This run uses the IHP SG13G2 PDK with a modified .lib file. The gates' delay, capacitance and power values were changed, so the results differ from those of the original IHP SG13G2. The other PDK files (.lef, .gds, wire RC) are unchanged.

$ cat src/rtl/mult_controller.sv
// Sequencing FSM for a radix-2 shift-add multiplier: steers load/add/shift strobes of an
// external product datapath and reports busy/done plus the current iteration index.
module mult_controller #(
    parameter int unsigned WIDTH = 32,
    parameter int unsigned CNT_W = 5
) (
    input  logic             clk,
    input  logic             reset,
    input  logic             start,
    input  logic             mult_lsb,
    output logic             load,
    output logic             add_en,
    output logic             shift_en,
    output logic             busy,
    output logic             done,
    output logic [CNT_W-1:0] count
);

    typedef enum logic [2:0] {
        StIdle,
        StLoad,
        StTest,
        StAdd,
        StShift,
        StDone
    } state_t;

    localparam logic [CNT_W-1:0] LastCnt = CNT_W'(WIDTH - 1);

    state_t           r_state;
    state_t           w_state_next;
    logic [CNT_W-1:0] r_count;
    logic [CNT_W-1:0] w_count_next;

    always_ff @(posedge clk or posedge reset) begin
        if (reset) begin
            r_state <= StIdle;
            r_count <= '0;
        end else begin
            r_state <= w_state_next;
            r_count <= w_count_next;
        end
    end

    // All strobes decode from the registered state alone, so reset clears them at once.
    always_comb begin
        w_state_next = r_state;
        w_count_next = r_count;
        load         = 1'b0;
        add_en       = 1'b0;
        shift_en     = 1'b0;
        busy         = 1'b1;
        done         = 1'b0;
        unique case (r_state)
            StIdle: begin
                busy = 1'b0;
                if (start) begin
                    w_state_next = StLoad;
                    w_count_next = '0;
                end
            end
            StLoad: begin
                load         = 1'b1;
                w_count_next = '0;
                w_state_next = StTest;
            end
            StTest: begin
                w_state_next = mult_lsb ? StAdd : StShift;
            end
            StAdd: begin
                add_en       = 1'b1;
                w_state_next = StShift;
            end
            StShift: begin
                shift_en = 1'b1;
                if (r_count == LastCnt) begin
                    w_state_next = StDone;
                end else begin
                    w_state_next = StTest;
                    w_count_next = r_count + 1'b1;
                end
            end
            StDone: begin
                done         = 1'b1;
                w_state_next = StIdle;
            end
            default: begin
                busy         = 1'b0;
                w_state_next = StIdle;
            end
        endcase
    end

    assign count = r_count;

endmodule

$ cat config.mk
export PLATFORM = ihp-sg13g2
export DESIGN_NAME = mult_controller
export DESIGN_NICKNAME = d
export VERILOG_FILES = /design/src/rtl/mult_controller.sv
export SDC_FILE = /design/constraint.sdc
export NUM_CORES = 1
export LEC_CHECK = 0
export BUFFER_PORTS_ARGS = -buffer_cell sg13g2_buf_2
export CAP_MARGIN = 20
export CORE_AREA = 30 30 93 96
export CTS_CLUSTER_SIZE = 8
export DETAILED_ROUTE_END_ITERATION = 8
export DIE_AREA = 0 0 123 126
export LIB_FILES = /design/modified/sg13g2_stdcell_typ_1p20V_25C.lib
export PLACE_DENSITY_LB_ADDON = 0.12
export SLEW_MARGIN = 20
export SYNTH_ARGS = -nofsm -noshare
export SYNTH_HDL_FRONTEND = slang
export SYNTH_SLANG_ARGS = --single-unit
$ cat constraint.sdc
create_clock -name clk -period 1.5 [get_ports clk]
set_input_delay 0.15 -clock clk [delete_from_list [all_inputs] [get_ports clk]]
set_output_delay 0.15 -clock clk [all_outputs]
set_load 0.05 [all_outputs]
$ cat ihp-sg13g2_excerpts/config.mk
# Excerpt of ihp-sg13g2/config.mk
# The design's config.mk overrides what is set with ?=.
export DONT_USE_CELLS += \
sg13g2_lgcp_1 \
sg13g2_sighold \
sg13g2_slgcp_1 \
sg13g2_dfrbp_2
export CORE_MARGIN ?= 17.5
export PLACE_DENSITY ?= 0.65
export MIN_ROUTING_LAYER    ?= Metal2
export MAX_ROUTING_LAYER    ?= Metal5
$ cat ihp-sg13g2_excerpts/tech.lef
# Excerpt of ihp-sg13g2/lef/sg13g2_tech.lef
LAYER Metal2
  TYPE ROUTING ;
  DIRECTION VERTICAL ;
  PITCH 0.48 ;
  WIDTH 0.20 ;
END Metal2
LAYER Metal3
  TYPE ROUTING ;
  DIRECTION HORIZONTAL ;
  PITCH 0.42 ;
  WIDTH 0.20 ;
END Metal3
LAYER Metal4
  TYPE ROUTING ;
  DIRECTION VERTICAL ;
  PITCH 0.48 ;
  WIDTH 0.20 ;
END Metal4
LAYER Metal5
  TYPE ROUTING ;
  DIRECTION HORIZONTAL ;
  PITCH 0.42 ;
  WIDTH 0.20 ;
END Metal5
# Excerpt of ihp-sg13g2/lef/sg13g2_stdcell.lef
SITE CoreSite
  CLASS CORE ;
  SIZE 0.48 BY 3.78 ;
END CoreSite
$ cat ihp-sg13g2_excerpts/setRC.tcl
# Excerpt of ihp-sg13g2/setRC.tcl
# kohm/um and pF/um, for estimates until the routed wires are extracted.
set_layer_rc -layer Metal2 -resistance 2.53519E-03 -capacitance 1.69121E-04
set_layer_rc -layer Metal3 -resistance 1.54329E-03 -capacitance 1.82832E-04
set_layer_rc -layer Metal4 -resistance 6.31424E-04 -capacitance 1.66454E-04
set_layer_rc -layer Metal5 -resistance 6.84051E-04 -capacitance 8.57431E-05
set_wire_rc -signal -resistance 2.07259E-03 -capacitance 1.73072E-04
set_wire_rc -clock -resistance 2.48603E-03 -capacitance 1.44812E-04
$ cat ihp-sg13g2_excerpts/modified/cells.lib
/* modified .lib: these are not the original PDK's values */
/* An excerpt, not the whole library; the values are the modified ones that the flow read. Cells:
   for some kinds of gate, the type with the most instances after synthesis of run 1. Some cells of
   the worst setup path after layout of run 1 are included. Some of that path's arcs have their
   delay table, with only the index points near the path's slews and loads. Where several tables fit
   an arc's edges, the slowest sets its delay; tables that set no delay on this path are left out.
   The other tables are samples, cut to their first index points. Everything else is left out. */
/* /design/modified/sg13g2_stdcell_typ_1p20V_25C.lib (modified) */
library (sg13g2_stdcell_typ_1p20V_25C) {
  delay_model : table_lookup;
  capacitive_load_unit (1,pf);
  leakage_power_unit : "1pW";
  time_unit : "1ns";
  voltage_unit : "1V";
  input_threshold_pct_fall : 50;
  input_threshold_pct_rise : 50;
  nom_voltage : 1.2;
  output_threshold_pct_fall : 50;
  output_threshold_pct_rise : 50;
  slew_lower_threshold_pct_fall : 20;
  slew_lower_threshold_pct_rise : 20;
  slew_upper_threshold_pct_fall : 80;
  slew_upper_threshold_pct_rise : 80;
  power_lut_template (POWER_7x7ds1) {
    variable_1 : input_transition_time;
    variable_2 : total_output_net_capacitance;
  }
  lu_table_template (TIMING_DELAY_7x7ds1) {
    variable_1 : input_net_transition;
    variable_2 : total_output_net_capacitance;
  }
  power_lut_template (passive_POWER_7x1ds1) {
    variable_1 : input_transition_time;
  }
  cell (sg13g2_a21oi_1) {
    area : 9.072;
    cell_leakage_power : 135.083;
    pin (Y) {
      direction : "output";
      function : "!((A1*A2)+B1)";
      internal_power () {
        related_pin : "B1";
        rise_power (POWER_7x7ds1) {
          index_1 ("0.0186, 0.0966, 0.174");
          index_2 ("0.001, 0.0234, 0.039");
          values ( \
            "0.00266778, 0.00320006, 0.00315096", \
            "0.00259707, 0.00290401, 0.00296115", \
            "0.00278027, 0.00281295, 0.00288373" \
          );
        }
      }
    }
    pin (A1) {
      direction : "input";
      capacitance : 0.00346601;
      rise_capacitance : 0.00343381;
      fall_capacitance : 0.00349821;
    }
    pin (A2) {
      direction : "input";
      capacitance : 0.00350691;
      rise_capacitance : 0.00356019;
      fall_capacitance : 0.00345363;
    }
    pin (B1) {
      direction : "input";
      capacitance : 0.00331003;
      rise_capacitance : 0.00339112;
      fall_capacitance : 0.00322896;
    }
  }
  cell (sg13g2_a22oi_1) {
    area : 10.8486;
    pin (Y) {
      direction : "output";
      function : "!((A1*A2)+(B1*B2))";
      timing () {
        related_pin : "A2";
        timing_sense : negative_unate;
        timing_type : combinational;
        when : "(A1 * B1)";
        cell_fall (TIMING_DELAY_7x7ds1) {
          index_1 ("0.174, 0.3294");
          index_2 ("0.001, 0.0234");
          values ( \
            "0.155601, 0.33495", \
            "0.201677, 0.419746" \
          );
        }
      }
    }
    pin (A1) {
      direction : "input";
      capacitance : 0.00356915;
      rise_capacitance : 0.00354266;
      fall_capacitance : 0.00359565;
    }
    pin (A2) {
      direction : "input";
      capacitance : 0.00356004;
      rise_capacitance : 0.00361912;
      fall_capacitance : 0.00350098;
    }
    pin (B1) {
      direction : "input";
      capacitance : 0.00349355;
      rise_capacitance : 0.00365131;
      fall_capacitance : 0.0033358;
    }
    pin (B2) {
      direction : "input";
      capacitance : 0.0034677;
      rise_capacitance : 0.00354061;
      fall_capacitance : 0.0033948;
    }
  }
  cell (sg13g2_and2_2) {
    area : 10.8864;
    cell_leakage_power : 178.772;
    pin (X) {
      direction : "output";
      function : "(A*B)";
      timing () {
        related_pin : "A";
        timing_sense : positive_unate;
        timing_type : combinational;
        cell_rise (TIMING_DELAY_7x7ds1) {
          index_1 ("0.0186, 0.0966, 0.174");
          index_2 ("0.001, 0.0468");
          values ( \
            "0.097676, 0.190289", \
            "0.140946, 0.234561", \
            "0.171916, 0.267796" \
          );
        }
      }
    }
    pin (A) {
      direction : "input";
      capacitance : 0.00236094;
      rise_capacitance : 0.00236466;
      fall_capacitance : 0.00235721;
    }
    pin (B) {
      direction : "input";
      capacitance : 0.00237449;
      rise_capacitance : 0.00242861;
      fall_capacitance : 0.00232038;
    }
  }
  cell (sg13g2_buf_1) {
    area : 7.2576;
    cell_leakage_power : 71.7061;
    pin (X) {
      direction : "output";
      function : "A";
    }
    pin (A) {
      direction : "input";
      capacitance : 0.00201442;
      rise_capacitance : 0.00204053;
      fall_capacitance : 0.0019883;
    }
  }
  cell (sg13g2_buf_2) {
    area : 9.072;
    pin (X) {
      direction : "output";
      function : "A";
      timing () {
        related_pin : "A";
        timing_sense : positive_unate;
        timing_type : combinational;
        cell_fall (TIMING_DELAY_7x7ds1) {
          index_1 ("0.174, 0.3294");
          index_2 ("0.001, 0.0468");
          values ( \
            "0.123606, 0.189625", \
            "0.157931, 0.228803" \
          );
        }
      }
    }
    pin (A) {
      direction : "input";
      capacitance : 0.00233114;
      rise_capacitance : 0.00237007;
      fall_capacitance : 0.00229221;
    }
  }
  cell (sg13g2_dfrbpq_1) {
    area : 48.9888;
    cell_leakage_power : 357.361;
    pin (Q) {
      direction : "output";
      function : "IQ";
    }
    pin (CLK) {
      direction : "input";
      capacitance : 0.00321283;
      rise_capacitance : 0.00344445;
      fall_capacitance : 0.00294261;
      internal_power () {
        rise_power (passive_POWER_7x1ds1) {
          index_1 ("0.0186, 0.0966, 0.174");
          values ( \
            "0.013919, 0.0134322, 0.0134655" \
          );
        }
      }
    }
    pin (D) {
      direction : "input";
      capacitance : 0.00164676;
      rise_capacitance : 0.00163505;
      fall_capacitance : 0.00165848;
    }
    pin (RESET_B) {
      direction : "input";
      capacitance : 0.00590053;
      rise_capacitance : 0.00591204;
      fall_capacitance : 0.00589092;
    }
    ff (IQ,IQN) {
      clear : "RESET_B'";
      clocked_on : "CLK";
      next_state : "D";
    }
  }
  cell (sg13g2_dfrbpq_2) {
    area : 50.8032;
    pin (Q) {
      direction : "output";
      function : "IQ";
      timing () {
        related_pin : "CLK";
        timing_sense : non_unate;
        timing_type : rising_edge;
        cell_rise (TIMING_DELAY_7x7ds1) {
          index_1 ("0.0186, 0.0966");
          index_2 ("0.001, 0.0468, 0.078");
          values ( \
            "0.333283, 0.476098, 0.56278", \
            "0.408006, 0.550802, 0.637419" \
          );
        }
      }
    }
    pin (CLK) {
      direction : "input";
      capacitance : 0.00322371;
      rise_capacitance : 0.00345572;
      fall_capacitance : 0.00295302;
    }
    pin (D) {
      direction : "input";
      capacitance : 0.001651;
      rise_capacitance : 0.00163946;
      fall_capacitance : 0.00166256;
    }
    pin (RESET_B) {
      direction : "input";
      capacitance : 0.00595164;
      rise_capacitance : 0.00596365;
      fall_capacitance : 0.00594162;
    }
    ff (IQ,IQN) {
      clear : "RESET_B'";
      clocked_on : "CLK";
      next_state : "D";
    }
  }
  cell (sg13g2_inv_1) {
    area : 5.4432;
    cell_leakage_power : 74.3438;
    pin (Y) {
      direction : "output";
      function : "!(A)";
      timing () {
        related_pin : "A";
        timing_sense : negative_unate;
        timing_type : combinational;
        cell_rise (TIMING_DELAY_7x7ds1) {
          index_1 ("0.0186, 0.0966");
          index_2 ("0.001, 0.0234");
          values ( \
            "0.0242663, 0.100178", \
            "0.0470034, 0.150307" \
          );
        }
      }
    }
    pin (A) {
      direction : "input";
      capacitance : 0.00275275;
      rise_capacitance : 0.00280243;
      fall_capacitance : 0.00270308;
    }
  }
  cell (sg13g2_mux2_1) {
    area : 18.144;
    cell_leakage_power : 241.412;
    pin (X) {
      direction : "output";
      function : "(!S*A0)+(S*A1)";
      timing () {
        related_pin : "A0";
        timing_sense : positive_unate;
        timing_type : combinational;
        cell_rise (TIMING_DELAY_7x7ds1) {
          index_1 ("0.0186, 0.0966");
          index_2 ("0.001, 0.0234");
          values ( \
            "0.0902045, 0.170837", \
            "0.130753, 0.211765" \
          );
        }
      }
    }
    pin (A0) {
      direction : "input";
      capacitance : 0.00316983;
      rise_capacitance : 0.00321823;
      fall_capacitance : 0.00312141;
    }
    pin (A1) {
      direction : "input";
      capacitance : 0.00328846;
      rise_capacitance : 0.00333667;
      fall_capacitance : 0.00324024;
    }
    pin (S) {
      direction : "input";
      capacitance : 0.00575735;
      rise_capacitance : 0.00581011;
      fall_capacitance : 0.00570459;
    }
  }
  cell (sg13g2_nand2_1) {
    area : 7.2576;
    cell_leakage_power : 86.9328;
    pin (Y) {
      direction : "output";
      function : "!(A*B)";
    }
    pin (A) {
      direction : "input";
      capacitance : 0.00277049;
      rise_capacitance : 0.00281053;
      fall_capacitance : 0.00273045;
    }
    pin (B) {
      direction : "input";
      capacitance : 0.002859;
      rise_capacitance : 0.00297219;
      fall_capacitance : 0.00274579;
    }
  }
  cell (sg13g2_nand4_1) {
    area : 10.8864;
    pin (Y) {
      direction : "output";
      function : "!(A*B*C*D)";
      timing () {
        related_pin : "C";
        timing_sense : negative_unate;
        timing_type : combinational;
        cell_fall (TIMING_DELAY_7x7ds1) {
          index_1 ("0.0186, 0.0966, 0.174");
          index_2 ("0.001, 0.0234");
          values ( \
            "0.147293, 0.478232", \
            "0.195002, 0.53401", \
            "0.228339, 0.582496" \
          );
        }
      }
    }
    pin (A) {
      direction : "input";
      capacitance : 0.00275619;
      rise_capacitance : 0.00278637;
      fall_capacitance : 0.002726;
    }
    pin (B) {
      direction : "input";
      capacitance : 0.00288993;
      rise_capacitance : 0.0029827;
      fall_capacitance : 0.00279714;
    }
    pin (C) {
      direction : "input";
      capacitance : 0.00290791;
      rise_capacitance : 0.00301288;
      fall_capacitance : 0.00280293;
    }
    pin (D) {
      direction : "input";
      capacitance : 0.00287937;
      rise_capacitance : 0.00299642;
      fall_capacitance : 0.00276232;
    }
  }
  cell (sg13g2_nor3_1) {
    area : 9.072;
    cell_leakage_power : 115.052;
    pin (Y) {
      direction : "output";
      function : "!(A+B+C)";
      timing () {
        related_pin : "A";
        timing_sense : negative_unate;
        timing_type : combinational;
        cell_rise (TIMING_DELAY_7x7ds1) {
          index_1 ("0.0186, 0.0966, 0.174");
          index_2 ("0.001, 0.0234");
          values ( \
            "0.0898169, 0.322454", \
            "0.119738, 0.354491", \
            "0.137909, 0.379879" \
          );
        }
      }
    }
    pin (A) {
      direction : "input";
      capacitance : 0.00322175;
      rise_capacitance : 0.00317804;
      fall_capacitance : 0.00326545;
    }
    pin (B) {
      direction : "input";
      capacitance : 0.00323382;
      rise_capacitance : 0.00322354;
      fall_capacitance : 0.00324411;
    }
    pin (C) {
      direction : "input";
      capacitance : 0.00310167;
      rise_capacitance : 0.00318451;
      fall_capacitance : 0.00301883;
    }
  }
  cell (sg13g2_o21ai_1) {
    area : 9.072;
    cell_leakage_power : 159.566;
    pin (Y) {
      direction : "output";
      function : "!((A1+A2)*B1)";
      timing () {
        related_pin : "A1";
        timing_sense : negative_unate;
        timing_type : combinational;
        cell_rise (TIMING_DELAY_7x7ds1) {
          index_1 ("0.0186, 0.0966");
          index_2 ("0.001, 0.0234");
          values ( \
            "0.131678, 0.440545", \
            "0.187836, 0.504383" \
          );
        }
      }
      internal_power () {
        related_pin : "B1";
        rise_power (POWER_7x7ds1) {
          index_1 ("0.0186, 0.0966, 0.174");
          index_2 ("0.001, 0.0234");
          values ( \
            "0.00179519, 0.00233957", \
            "0.00163261, 0.00208938", \
            "0.00178979, 0.00193604" \
          );
        }
      }
    }
    pin (A1) {
      direction : "input";
      capacitance : 0.00310183;
      rise_capacitance : 0.00318705;
      fall_capacitance : 0.00301661;
    }
    pin (A2) {
      direction : "input";
      capacitance : 0.00307335;
      rise_capacitance : 0.00324534;
      fall_capacitance : 0.00290137;
    }
    pin (B1) {
      direction : "input";
      capacitance : 0.00295286;
      rise_capacitance : 0.00303565;
      fall_capacitance : 0.00287007;
    }
  }
  cell (sg13g2_or2_1) {
    area : 9.072;
    cell_leakage_power : 137.874;
    pin (X) {
      direction : "output";
      function : "(A+B)";
      timing () {
        related_pin : "A";
        timing_sense : positive_unate;
        timing_type : combinational;
        cell_rise (TIMING_DELAY_7x7ds1) {
          index_1 ("0.0186, 0.0966");
          index_2 ("0.001, 0.0234, 0.039");
          values ( \
            "0.059185, 0.128458, 0.174063", \
            "0.0982069, 0.168029, 0.21369" \
          );
        }
      }
    }
    pin (A) {
      direction : "input";
      capacitance : 0.00264156;
      rise_capacitance : 0.00263145;
      fall_capacitance : 0.00265166;
    }
    pin (B) {
      direction : "input";
      capacitance : 0.00245792;
      rise_capacitance : 0.00251339;
      fall_capacitance : 0.00240244;
    }
  }
}
Results with the modified .lib:
The excerpt's cells in the synthesized netlist of run 1
Cells by type: dfrbpq_1 (count 8, area 391.9 sq um); a21oi_1 (count 7, area 63.5 sq um); o21ai_1 (count 6, area 54.4 sq um); nand2_1 (count 6, area 43.5 sq um); nor3_1 (count 5, area 45.4 sq um); inv_1 (count 5, area 27.2 sq um); mux2_1 (count 2, area 36.3 sq um); nand4_1 (count 2, area 21.8 sq um); buf_1 (count 2, area 14.5 sq um); and2_2 (count 1, area 10.9 sq um); a22oi_1 (count 1, area 10.8 sq um); or2_1 (count 1, area 9.1 sq um); other types (8) (count 13, area 119.8 sq um); total (count 59, area 849.1 sq um).

Slew, load and delay along the final worst setup path of run 1
Loads are pin plus wire capacitance. Wire resistance can move a delay away from a plain table lookup.

Path type: register to register. Clock arrival at the launching flip-flop: 0.1600 ns.

Arc by arc: dfrbpq_2 (arc CLK to Q, edges rise to rise, input wire delay 0.0000 ns, input transition 0.0622 ns, fanout 3, load 0.0137 pF, cell delay 0.4147 ns); nand4_1 (arc C to Y, edges rise to fall, input wire delay 0.0002 ns, input transition 0.0822 ns, fanout 1, load 0.0044 pF, cell delay 0.2370 ns); buf_2 (arc A to X, edges fall to fall, input wire delay 0.0000 ns, input transition 0.1778 ns, fanout 2, load 0.0108 pF, cell delay 0.1386 ns); o21ai_1 (arc A1 to Y, edges fall to rise, input wire delay 0.0001 ns, input transition 0.0354 ns, fanout 1, load 0.0049 pF, cell delay 0.1984 ns); a22oi_1 (arc A2 to Y, edges rise to fall, input wire delay 0.0000 ns, input transition 0.1950 ns, fanout 1, load 0.0025 pF, cell delay 0.1742 ns).

Arrival: 1.3234 ns. Data required time: 1.3952 ns. Path slack: 0.0717 ns.

Results with the modified .lib:
==> impl_metrics.toml, run 1 <==
[status]
outcome = "finished clean"

[layout]
final_core_util_pct = 30.5
final_cell_count_no_fill = 98
final_common_cell = "buf_2"
drive_gt1_share_pct = 36.7
antenna_cells = 0
final_cell_mix = "21 x buf_2, 19 x buf_1, 6 x a21oi_1, 6 x o21ai_1, 6 x dfrbpq_2"
syn2layout_area_growth_pct = 44.0
nets = 103

[routing]
drtAntennaViolNets = 0
via_per_inst = 5.23
first_iter_violations = 32
wl_um = 2150
drc = 0
via_count = 513
wl_per_cell_um = 22.0
drt-pass1-iter-count = 3

[clock_network]
clkLatencyLatePin_ps = 160
clkTransAtPathRegs_ps = 60
cts_buffers = 3
h-tree-depth = 1
cts_root_buf = "buf_2"
ctsHoldBuffers = 0
cts_buffer_depth = 2
cts_tree = "done"
clkSinkCount = 8

[die]
start_util_pct = 21.2
tap_cells = 0
die_w_um = 123
core-area_um2 = 4010
die_area_um2 = 15500
die_y_um = 126
ios = 14
row_count = 17

[sta]
period_minus_slack_ps = 1430
worst_pin_slew_ps = 311
hold_violations = 0
setup_violations = 0
final.setup_skew_ps = 3.94
fin_hold_ws_ps = 467
slew_headroom_pct = 87.6
period_share_pct = 95.2
rsz0062_at_grt = "true"
drv_slew = 0
fmax_ghz = 0.700
drv_fanout = 0

[pwr]
power_leakage_nw = 154
p_per_area_nw_per_um2 = 954
finalPower_mw = 1.17
peakVddDrop_mv = 3.90

[grt]
grt_pass1_vias = 525
grt_pass1_wl_um = 3260
antenna_found_initial = 0
grt_use_total_pct = 1.91
grt_max_degree = 9
globalRouteOverflowTotal = 0

[placed_design]
dpl.hpwl_um = 1670
port_buffers = 13
dp_cells = 85
gp_congestion = 0.493

[critical_path]
cp_top_family = "flip-flops"
end_kind = "register"
path_depth = 4
ff2ff_path_depth = 4
r2r_start = "count[0]$_DFFE_PP0P_"
slowest_stage = "dfrbpq_2"
crit_buf_inv = 1
slowest_delay_ps = 410
crit_path_max_fanout = 3
worst_setup_path_start_kind = "register"
critPathKind = "register to register"
crit_chain = "nand4_1 -> buf_2 -> o21ai_1 -> a22oi_1"
crit_path_start = "count[0]$_DFFE_PP0P_"
critPathArrivalTime_ps = 1320
worstPathRequired_ps = 1400

[yosys]
synth_mux_area_share_pct = 4.27
synth_comb_area_leader = "simple AND/OR/NAND/NOR gates"
synth_seq_area_share_pct = 46.2
ys.flop_type = "dfrbpq_1"
syn_area_um2 = 849
netlist_instances = 59
yosys.area_share.simple_pct = 27.1
yosys.area.top_type_share_pct = 46.2
synth_top_cell_by_area = "dfrbpq_1"
syn_avg_cell_area_um2 = 14.4
ys_ff_latch = 8
synth_compound_area_share_pct = 16.7
yosysWarnings = 1
synth_nets = 63
synthXorXnorAreaFrac_pct = 0
synth_cell_types = 20
synthTopCellsByArea = "dfrbpq_1 46%, a21oi_1 7.5%, o21ai_1 6.4%, nor3_1 5.3%, nand2_1 5.1%"

[min_path]
hold_path_depth = 4
hp-start = "mult_lsb"
min_path_type = "input pin to register"

[job]
cap_violations = 0
worst register-to-register path, delay by kind of cell (launching register included):
| family | cells | stage delay [ps] |
|---|---|---|
| AND/OR/NAND/NOR | 1 | 240 |
| buffers and inverters | 1 | 140 |
| AO/OA/AOI/OAI | 2 | 370 |
| flip-flops | 1 | 410 |
registers in the layout, summed over array words and instances, names as in the netlist:
signal,count
count,5
r_state,3
repair_timing:
item                                    CTS  global route
setup buffers                             1             8
hold endpoints to repair                  0             0
resized for setup                         0            11
pin swaps                                 2             7
endpoints found under the setup margin    1             9
logic make-up after synthesis:
family | after synthesis
DFF | 8
muxes | 2
AOI/OAI and AO/OA | 15
buffers and inverters | 8
and+or+nand+nor | 26
cell usage after synthesis (2+ instances only):
cell / number
nor2_1: 2
o21ai_1: 6
nor2b_1: 3
dfrbpq_1: 8
inv_1: 5
nor3_1: 5
buf_1: 2
nand4_1: 2
mux2_1: 2
a21oi_1: 7
nand2_1: 6
nand3_1: 3
metrics by stage:
step	setup WS (ps)	area (um2)	TNS, ps
2_1_floorplan	-273	865	-940
3_3_place_gp	-56.8	1080	-62.4
3_5_place_dp	5.23	1080	0
4_1_cts	20.2	1120	0
5_1_grt	-18.1	1220	-49.8
6_report	71.7	1220	0
per-layer routing:
metal / global-route usage (%) / part of all wire [%] / wire [um]
Metal5: 0 / 0 / 0
Metal4: 0 / 1.0 / 22
Metal2: 4.36 / 50 / 1080
Metal3: 3.38 / 49 / 1050
final timing paths:
| check | to | slack, ps |
|---|---|---|
| worst min register to register | count[1]$_DFFE_PP0P_ | 700 |
| worst max-delay path | count[3]$_DFFE_PP0P_ | 70 |
| worst min-delay path | r_state[1]$_DFFE_PP0P_ | 470 |
| max in group asynchronous | count[2]$_DFFE_PP0P_ | 810 |
| worst max register to register | count[3]$_DFFE_PP0P_ | 70 |
| min in group asynchronous | count[0]$_DFFE_PP0P_ | 640 |
layout make-up:
type                            instances  area (um2)
Timing Repair Buffer                   37         308
Clock buffer                            4        34.5
Multi-Input combinational cell         43         439
Fill cell                             293        2790
Inverter                                6        38.1
Sequential cell                         8         403
where the power goes:
part / total, mW / internal, mW / switching [mW]
combinational: 0.556 / 0.269 / 0.287
sequential: 0.468 / 0.451 / 0.0170
clock: 0.142 / 0.0878 / 0.0542
total: 1.17 / 0.808 / 0.358
No activity file was read; power rests on OpenSTA's default activity.
==> run 2, diff against run 1 <==
- CELL_PAD_IN_SITES_DETAIL_PLACEMENT: not set -> 1
- CELL_PAD_IN_SITES_GLOBAL_PLACEMENT: not set -> 2
- PLACE_DENSITY_LB_ADDON: 0.12 -> 0.1
Results with the modified .lib:
==> run 2 against run 1 <==
  * Combinational power fell by 3.8%
  * First-iteration DRC count shrank 75%
  * Wire length up 2.0%
  * Global-route usage rose by 0.17 points
  * Total power down 2.1%
  * Die area unchanged
  * Utilization is 0.63 points lower
  * Worst setup slack worse by 55 ps
  * Hold slack worse by 27 ps
  * Non-clock buffer count fell by 4
  * Critical path type unchanged
==> impl_metrics.toml, run 2 (same netlist as run 1, synthesis figures left out) <==
[status]
outcome = "finished clean"

[job]
cap_violations = 0

[routing]
drtAntennaViolNets = 0
via_per_inst = 5.30
first_iter_violations = 8
drt-pass1-iter-count = 3
drc = 0
via_count = 498
wl_um = 2190
wl_per_cell_um = 23.3

[die]
tap_cells = 0
die_y_um = 126
row_count = 17
die_w_um = 123
die_area_um2 = 15500
start_util_pct = 21.2
ios = 14
core-area_um2 = 4010

[grt]
grt_pass1_vias = 505
grt_max_degree = 9
globalRouteOverflowTotal = 0
grt_pass1_wl_um = 3500
antenna_found_initial = 0
grt_use_total_pct = 2.08
busiest_layer = "Metal2"
grtUsagemetal2_pct = 5.17
use_metal3_pct = 3.38
grtUsagemetal4_pct = 0

[layout]
antenna_cells = 0
largest_reg_flops = 5
drive_gt1_share_pct = 37.2
syn2layout_area_growth_pct = 41.0
final_common_cell = "buf_2"
nets = 99
final_cell_mix = "21 x buf_2, 15 x buf_1, 6 x a21oi_1, 6 x o21ai_1"

[sta]
setup_violations = 0
period_minus_slack_ps = 1480
slew_headroom_pct = 88.0
period_share_pct = 98.9
timing.final.ws_setup_ps = 16.6
hold_violations = 0
final.setup_skew_ps = 4.77
fin_hold_ws_ps = 440
drv_fanout = 0
drv_slew = 0
worst_pin_slew_ps = 301
fmax_ghz = 0.674
rsz0062_at_grt = "true"

[clock_network]
h-tree-depth = 1
ctsHoldBuffers = 0
clkTransAtPathRegs_ps = 60
cts_tree = "done"
clkSinkCount = 8
cts_buffers = 3
cts_root_buf = "buf_2"
clkLatencyLatePin_ps = 160
cts_buffer_depth = 2

[critical_path]
critPathKind = "register to register"
r2r_setup_slack_ps = 20
critPathArrivalTime_ps = 1370
crit_path_max_fanout = 3
end_kind = "register"
worstPathRequired_ps = 1390
worst_setup_path_start_kind = "register"

[pwr]
power_leakage_nw = 148
peakVddDrop_mv = 5.36
p_per_area_nw_per_um2 = 953

[min_path]
min_path_type = "input pin to register"

[placed_design]
port_buffers = 13
dpl.hpwl_um = 1810
gp_congestion = 0.463
preCtsSetupSlack_ps = 9.69
## run 2: final timing paths
| path | start | to | cells after the start |
|---|---|---|---|
| min in group asynchronous | reset | count[4]$_DFFE_PP0P_ | 2 |
| max in group asynchronous | reset | r_state[1]$_DFFE_PP0P_ | 2 |
| hold / removal | start | count[3]$_DFFE_PP0P_ | 4 |
| hold reg to reg | count[1]$_DFFE_PP0P_ | count[1]$_DFFE_PP0P_ | 3 |
| setup reg to reg | count[0]$_DFFE_PP0P_ | count[3]$_DFFE_PP0P_ | 3 |
| setup / recovery | count[0]$_DFFE_PP0P_ | count[3]$_DFFE_PP0P_ | 3 |
## run 2: per-stage QoR
step	utilization [%]	instance area (um2)	power, mW	std cells	setup TNS, ps
after global placement	26.7	1070	0.993	83	-48.6
final	29.9	1200	1.14	94	0
after floorplan	-	865	0.791	59	-940
after global routing	29.9	1200	1.21	94	-552
after CTS	28.5	1140	1.14	92	0
after detailed placement	26.7	1070	0.989	83	0
## run 2: routing by layer
layer / up-vias / part of all wire (%) / wire length, um
Metal1: 279 / - / -
Metal5: - / 0 / 0
Metal4: 0 / 0 / 0
Metal2: 219 / 60 / 1320
Metal3: 0 / 40 / 875
## run 2: cell type report
cell class | instances | area, um2
Sequential cell | 8 | 401
Inverter | 6 | 38.1
Fill cell | 317 | 2810
Timing Repair Buffer | 33 | 288
Multi-Input combinational cell | 43 | 435
Clock buffer | 4 | 34.5
## run 2: repair_timing
item | CTS | global route
resized for setup | 1 | 8
endpoints found under the setup margin | 2 | 8
setup buffers | 5 | 3
pin swaps | 3 | 5
## run 2: worst max-delay path, cell delays in order, from the launching register on
cell      delay (ps)
dfrbpq_2         400
nand4_1          300
o21ai_1          320
a22oi_1          190
## run 2: power by group
group | switching [mW] | internal, mW
registers | 0.0187 | 0.449
clock network | 0.0510 | 0.0876
logic | 0.284 | 0.250
==> run 3, diff against run 2 <==
- CTS_BUF_LIST: not set -> sg13g2_buf_16
- SETUP_SLACK_MARGIN: not set -> 0.2
Results with the modified .lib:
==> run 3 against run 2 <==
  * Sequential cell count did not move
  * Non-clock buffer count rose by 7
  * Count of clock-buffer cells in the layout fell by 1
  * Maximum frequency rose by 4.8%
  * Sequential share of layout area fell by 6.1 points
  * Clock skew fell by 4.5 ps
  * Combinational power rose by 34%
  * Die area did not move
  * Hold slack improved by 60 ps
  * Clock power rose to 4.5 times the previous value
  * Critical path type unchanged
==> impl_metrics.toml, run 3 (same netlist as run 1, synthesis figures left out) <==
[status]
outcome = "finished clean"

[sta]
setup_violations = 0
slew_headroom_pct = 87.6
drv_fanout = 0
hold_violations = 0
period_minus_slack_ps = 1420
rsz0062_at_grt = "true"
fin_setup_tns_ps = 0
timing.final.ws_setup_ps = 84.2
worst_pin_slew_ps = 311
period_share_pct = 94.4
final.setup_skew_ps = 0.315
fin_hold_ws_ps = 500
drv_slew = 0
fmax_ghz = 0.706

[pwr]
finalPower_mw = 1.82
peakVddDrop_mv = 5.43
p_per_area_nw_per_um2 = 1240
clkPwrFrac_pct = 34.0
swShare_pct = 23.3
p_sw_uw = 425
power_leakage_nw = 137
internal-power_mw = 1.40
seq_power_share_pct = 26.5
pwr-share-comb_pct = 39.5

[critical_path]
ff2ff_path_depth = 6
crit_path_max_fanout = 3
crit_path_start = "count[1]$_DFFE_PP0P_"
cp-endpoint = "r_state[2]$_DFFE_PP0P_"
r2r_setup_slack_ps = 80
r2r_end = "r_state[2]$_DFFE_PP0P_"
worst_setup_path_start_kind = "register"
worstPathRequired_ps = 1330
critPathArrivalTime_ps = 1240
critPathKind = "register to register"
end_kind = "register"
r2r_start = "count[1]$_DFFE_PP0P_"

[clock_network]
cts_buffers = 3
h-tree-depth = 1
clkLatencyLatePin_ps = 120
clkTransAtPathRegs_ps = 20
clkSinkCount = 8
cts_buffer_depth = 2
cts_root_buf = "buf_16"
cts_tree = "done"

[layout]
fillers = 298
final_core_util_pct = 36.7
nets = 106
final_cell_mix = "18 x buf_1, 15 x buf_2, 6 x o21ai_1, 6 x dfrbpq_2"
largest_reg_flops = 5
final_common_cell = "buf_1"
ff_latch_area_um2 = 403
multi_input_area_um2 = 475
final_cell_count_no_fill = 101
antenna_cells = 0
finalInstanceArea_um2 = 1470
syn2layout_area_growth_pct = 73.5
drive_gt1_share_pct = 46.5

[die]
ios = 14
tap_cells = 0
core-area_um2 = 4010
start_util_pct = 21.2
row_count = 17
die_y_um = 126
die_area_um2 = 15500
die_w_um = 123

[routing]
drc = 0
wl_per_cell_um = 24.1
drt-pass1-iter-count = 4
drtAntennaViolNets = 0
wl_um = 2440
via_per_inst = 5.39
via_count = 544
first_iter_violations = 14

[placed_design]
dpl.hpwl_um = 1890
port_buffers = 13
preCtsSetupSlack_ps = -5.14
dp_cells = 86
gp_congestion = 0.476
dpl_cell_area_um2 = 1100

[grt]
grt_max_degree = 9
antenna_found_initial = 0
grt_pass1_vias = 546
globalRouteOverflowTotal = 0
grt_use_total_pct = 2.12
grt_pass1_wl_um = 3630

[min_path]
hold_path_depth = 4
min_path_type = "input pin to register"

[job]
cap_violations = 0
-- run 3: cell count changes in the layout (fill, tap and decap cells not counted), moves of 2 or more --
cell / before / now
buf_2: 21 / 15
a21oi_1: 6 / 2
a21oi_2: 1 / 5
buf_8: 1 / 5
buf_1: 15 / 18
buf_16: 0 / 3
buf_4: 0 / 2
nor3_1: 4 / 2
nor3_2: 1 / 3
-- run 3: power groups by stage --
stage	Combinational, mW	Clock, mW	Sequential, mW
after global routing	0.765	0.636	0.487
after floorplan	0.303	0	0.495
after global placement	0.532	0	0.474
after CTS	0.627	0.627	0.481
final	0.719	0.620	0.483
after detailed placement	0.529	0	0.476
-- run 3: routing by layer --
layer | vias up | GRT usage [%] | wire (um)
Metal1 | 294 | - | -
Metal2 | 248 | 5.71 | 1490
Metal4 | 0 | 0 | 2
Metal5 | - | 0 | 0
Metal3 | 2 | 3.11 | 941
-- run 3: area by class of cell --
type	count	area share (%)
timing repair buffer	40	28.1
clock inverter	1	0.369
multi-input combinational	43	32.3
clock buffer	3	9.24
inverter	6	2.71
sequential	8	27.3
-- run 3: worst max-delay path, cell delays in order, from the launching register on --
cell and delay, ps:
dfrbpq_2 370, and2_2 150, nand4_1 170, buf_1 120, buf_2 90, buf_8 80
o21ai_1 150
-- run 3: what timing repair did --
item                                    4_1_cts  5_1_grt
hold buffers                                  0        0
setup buffers                                 6        5
endpoints found under the setup margin        8       11
resized for setup                            18       10
pin swaps                                    12        7
-- run 3: worst min path at each step --
stage	slack, ps	startpoint	to
3_3_place_gp	650	mult_lsb	r_state[1]$_DFFE_PP0P_
3_5_place_dp	630	mult_lsb	r_state[1]$_DFFE_PP0P_
5_1_grt	540	start	count[1]$_DFFE_PP0P_
4_1_cts	490	mult_lsb	r_state[1]$_DFFE_PP0P_
2_1_floorplan	520	mult_lsb	r_state[1]$_DFFE_PP0P_
6_report	500	mult_lsb	r_state[1]$_DFFE_PP0P_
